File: src/rtl/arith_pkg.sv
// Shared arithmetic-library types and constants.
package arith_pkg;

    localparam int unsigned ARITH_W_DEFAULT = 8;

    typedef enum logic [1:0] {
        IDLE = 2'd0,
        RUN  = 2'd1,
        DONE = 2'd2
    } sub_state_t;

endpackage

File: src/rtl/full_subtractor.sv
// Combinational 1-bit full-subtractor cell: diff = a - b - bin, with borrow-out.
module full_subtractor (
    input  logic a,
    input  logic b,
    input  logic bin,
    output logic diff,
    output logic bout
);

    assign diff = a ^ b ^ bin;
    assign bout = (~a & b) | (~(a ^ b) & bin);

endmodule

File: src/rtl/serial_subtractor.sv
// Bit-serial LSB-first subtractor (a - b - bin) over WIDTH cycles with start/done handshake.
// Optional signed overflow flag enabled by defining SERIAL_SUB_SIGNED_EN.
module serial_subtractor
    import arith_pkg::*;
#(
    parameter int unsigned WIDTH = ARITH_W_DEFAULT
) (
    input  logic             clk,
    input  logic             rst_n,
    input  logic             start,
    input  logic [WIDTH-1:0] a,
    input  logic [WIDTH-1:0] b,
    input  logic             bin,
    output logic             busy,
    output logic             done,
    output logic [WIDTH-1:0] diff,
`ifdef SERIAL_SUB_SIGNED_EN
    output logic             overflow,
`endif
    output logic             borrow
);

    localparam int unsigned CNT_W = $clog2(WIDTH);
    localparam logic [CNT_W-1:0] LAST_CNT = CNT_W'(WIDTH - 1);

    sub_state_t       state, state_next;
    logic [WIDTH-1:0] sa, sb;
    logic [WIDTH-2:0] sr;
    logic [WIDTH-1:0] sr_next;
    logic             bf;
    logic [CNT_W-1:0] cnt;
    logic             load, step, last;
    logic             d, bo;

`ifdef SERIAL_SUB_SIGNED_EN
    logic             a_msb, b_msb;
`endif

    full_subtractor u_cell (
        .a    (sa[0]),
        .b    (sb[0]),
        .bin  (bf),
        .diff (d),
        .bout (bo)
    );

    // New bit enters at the top; the low WIDTH-1 bits of the result are kept in sr.
    assign sr_next = {d, sr};

    // Next-state and datapath control.
    always_comb begin
        state_next = state;
        load       = 1'b0;
        step       = 1'b0;
        last       = 1'b0;
        case (state)
            IDLE: begin
                if (start) begin
                    load       = 1'b1;
                    state_next = RUN;
                end
            end
            RUN: begin
                step = 1'b1;
                if (cnt == LAST_CNT) begin
                    last       = 1'b1;
                    state_next = DONE;
                end
            end
            DONE: begin
                if (start) begin
                    load       = 1'b1;
                    state_next = RUN;
                end else begin
                    state_next = IDLE;
                end
            end
            default: state_next = IDLE;
        endcase
    end

    always_ff @(posedge clk or negedge rst_n) begin
        if (!rst_n) begin
            state  <= IDLE;
            busy   <= 1'b0;
            done   <= 1'b0;
            diff   <= '0;
            borrow <= 1'b0;
            sa     <= '0;
            sb     <= '0;
            sr     <= '0;
            bf     <= 1'b0;
            cnt    <= '0;
        end else begin
            state <= state_next;
            busy  <= (state_next == RUN);
            done  <= last;
            if (load) begin
                sa  <= a;
                sb  <= b;
                bf  <= bin;
                cnt <= '0;
            end else if (step) begin
                sa <= sa >> 1;
                sb <= sb >> 1;
                sr <= sr_next[WIDTH-1:1];
                bf <= bo;
                if (!last) begin
                    cnt <= cnt + CNT_W'(1);
                end
            end
            // Result registers hold until the next completion.
            if (last) begin
                diff   <= sr_next;
                borrow <= bo;
            end
        end
    end

`ifdef SERIAL_SUB_SIGNED_EN
    // Operand sign bits are kept separately since sa/sb are shifted away.
    always_ff @(posedge clk or negedge rst_n) begin
        if (!rst_n) begin
            a_msb    <= 1'b0;
            b_msb    <= 1'b0;
            overflow <= 1'b0;
        end else begin
            if (load) begin
                a_msb <= a[WIDTH-1];
                b_msb <= b[WIDTH-1];
            end
            if (last) begin
                overflow <= (a_msb != b_msb) && (d != a_msb);
            end
        end
    end
`endif

endmodule

File: config.mk
export PLATFORM = ihp-sg13g2
export DESIGN_NAME = serial_subtractor
export DESIGN_NICKNAME = d
export VERILOG_FILES = /design/src/rtl/arith_pkg.sv /design/src/rtl/full_subtractor.sv /design/src/rtl/serial_subtractor.sv
export SDC_FILE = /design/constraint.sdc
export NUM_CORES = 1
export LEC_CHECK = 0
export BUFFER_PORTS_ARGS = -buffer_cell sg13g2_buf_1
export CAP_MARGIN = 20
export CELL_PAD_IN_SITES_DETAIL_PLACEMENT = 1
export CELL_PAD_IN_SITES_GLOBAL_PLACEMENT = 2
export CORE_AREA = 18 18 106 109
export DETAILED_ROUTE_END_ITERATION = 8
export DIE_AREA = 0 0 124 127
export PLACE_DENSITY_LB_ADDON = 0.25
export SYNTH_ARGS = -nofsm -noshare
export SYNTH_HDL_FRONTEND = slang
export SYNTH_SLANG_ARGS = --single-unit
File: constraint.sdc
create_clock -name clk -period 1 [get_ports clk]
set_input_delay 0.15 -clock clk [delete_from_list [all_inputs] [get_ports clk]]
set_output_delay 0.15 -clock clk [all_outputs]
set_load 0.02 [all_outputs]
==> out/metrics.cfg <==
[timing]
period_needed_ns=0.9159
drv_slew=0
max_freq_mhz=1092
setup_viol=0
drv_fanout=0
finalHoldViolations=0
worstMarginPinSlew_ns=0.2449
finClkSkew_ns=0.004051
period_share_pct=91.59
rsz0062_at_grt=no
relSlewSlack_pct=90.23

[place]
dp_hpwl_mm=4.078
placed_area_um2=3206
io_buffer_count=30
gp_congestion=0.4937

[die]
die_x_um=124
rows=23
start_util_pct=37.82
fp.dieH_um=127
taps=0
die_area_um2=15750
pin_count=31
core_um2=7595

[status]
status=finished clean

[synthesis]
synth_cell_types=18
synth.ff_latch_count=38
syn-cell-area_um2=2872
syn_nets=152
synth_cells=132
synth.avg_cell_area_um2=21.76
ys.warnings.count=1
yosysSeqAreaShare_pct=64.83

[clock_tree]
numCtsBuffers=9
insertion_delay_ns=0.23
h-tree-depth=3
clock_sinks=38
clkTransAtPathRegs_ns=0.04
postCtsHoldBufs=0
cts_tree=done
cts_buffer_depth=2
clockRootBuffer=buf_4

[global_route]
grt_pass1_vias=1277
grt_max_degree=9
metal3_usage_pct=7.516
overflow=0
grt_usage_pct=5.018
grtUsagemetal4_pct=0
antenna_found_initial=0
grt_util_metal2_pct=13.38
grt_pass1_wl_mm=8.460
grt_busiest_layer=Metal2

[detailed_routing]
drt_iter0_markers=54
dr.pass1.iters=4
num_vias=1116
drc=0
routedWlPerCell_um=28.26
via_per_inst=6.000
drt_wl_total_mm=5.256
ant_nets=0

[finish]
antenna_cells=0
layout_common_cells=buf_1, dfrbpq_1, nand2_1, a22oi_1, mux2_1
drive_above_1_share_pct=12.90
fin_area_um2=3386
final_common_cell=buf_1
syn_to_final_growth_pct=17.88
final_util_pct=44.58
fin_nets=206

[power_and_ir_drop]
power_density_nw_per_um2=1658
p_leak_nw=265.0
max-vdd-ir-drop_uv=8963

[critical_path]
cp.arrival_ns=1.02
end_kind=register
critical_path_class=reg2reg
cp.required_ns=1.11
worstSetupStartpointType=register
worst-path-max-fanout=8

[worst_hold_path]
holdCritPathClass=in2reg

[flow_run]
max_cap_viol_count=0

power by group:
part	total [mW]	internal, mW	switching, mW
clock network	0.687	0.336	0.351
registers	3.35	3.07	0.275
logic	1.58	0.793	0.789
routing by layer:
metal   vias up  wire, um
Metal5        -         0
Metal4        0        16
Metal3        6      2286
Metal2      515      2952
Metal1      595         -
path summary, 6_finish.rpt:
path / start / slack (ns) / endpoint / cells past startpoint
max: busy / 0.08 / diff[4] / 4
min: b[3] / 0.11 / sb[3] / 3
max reg2reg: busy / 0.08 / diff[4] / 4
min reg2reg: sa[1] / 0.29 / sa[1] / 2
max in group asynchronous: rst_n / 0.33 / diff[3] / 3
min in group asynchronous: rst_n / 0.30 / sb[7] / 1
final cells by class:
cell class	count	area (um^2)
Clock inverter	2	10.89
Fill cell	512	4209
Inverter	4	21.77
Sequential cell	38	1862
Multi-Input combinational cell	83	898.1
Clock buffer	9	130.6
Timing Repair Buffer	50	462.7
kinds of logic after synthesis:
kind of cell    Yosys count  share of synthesized area, %
flops                    38                         64.83
mux                      16                         10.11
simple gates             43                         11.63
compound gates           22                         8.129
buf+inv                  11                         4.297
xor+xnor                  2                         1.011
registers in the layout (all words and copies together), names as in the netlist:
name    count
sb          8
bf          1
sa          8
diff        8
done        1
sr          7
borrow      1
cnt         3
busy        1
stage by stage:
step           std cells  worst slack [ns]  total power [mW]    TNS, ns  hold WS, ns
6_report             186           0.08408             5.614          0       0.1113
5_1_grt              186           0.01156             5.956          0      0.09561
3_5_place_dp         174         -0.009460             4.922  -0.009460       0.2804
2_1_floorplan        132            0.1038             4.445          0       0.2470
3_3_place_gp         173           0.06157             4.826          0       0.2777
4_1_cts              185          0.003968             5.627          0       0.1038
Yosys cell counts:
cell | n | area share [%]
buf_1 | 1 | 0.25
buf_2 | 2 | 0.63
a22oi_1 | 17 | 6.4
xnor2_1 | 2 | 1.0
buf_8 | 2 | 1.6
nor2_1 | 2 | 0.51
nor3_1 | 3 | 0.95
nand3_1 | 2 | 0.63
a21o_1 | 1 | 0.44
a21oi_1 | 4 | 1.3
mux2_1 | 16 | 10
dfrbpq_1 | 38 | 65
nand2_1 | 32 | 8.1
buf_4 | 2 | 1.0
nor2_2 | 1 | 0.38
nor2b_1 | 2 | 0.63
nor2b_2 | 1 | 0.44
inv_1 | 4 | 0.76
critical path: stages (launching register included):
cell	delay, ns
dfrbpq_1	0.21
nor2b_2	0.16
nor2b_2	0.16
buf_8	0.11
mux2_1	0.16
timing repair:
action / CTS / global route
setup buffers: 0 / 1
resized for setup: 1 / 8
pin swaps: 0 / 0
endpoints found under the setup margin: 8 / 26
Power figures use the tool's default switching activity.
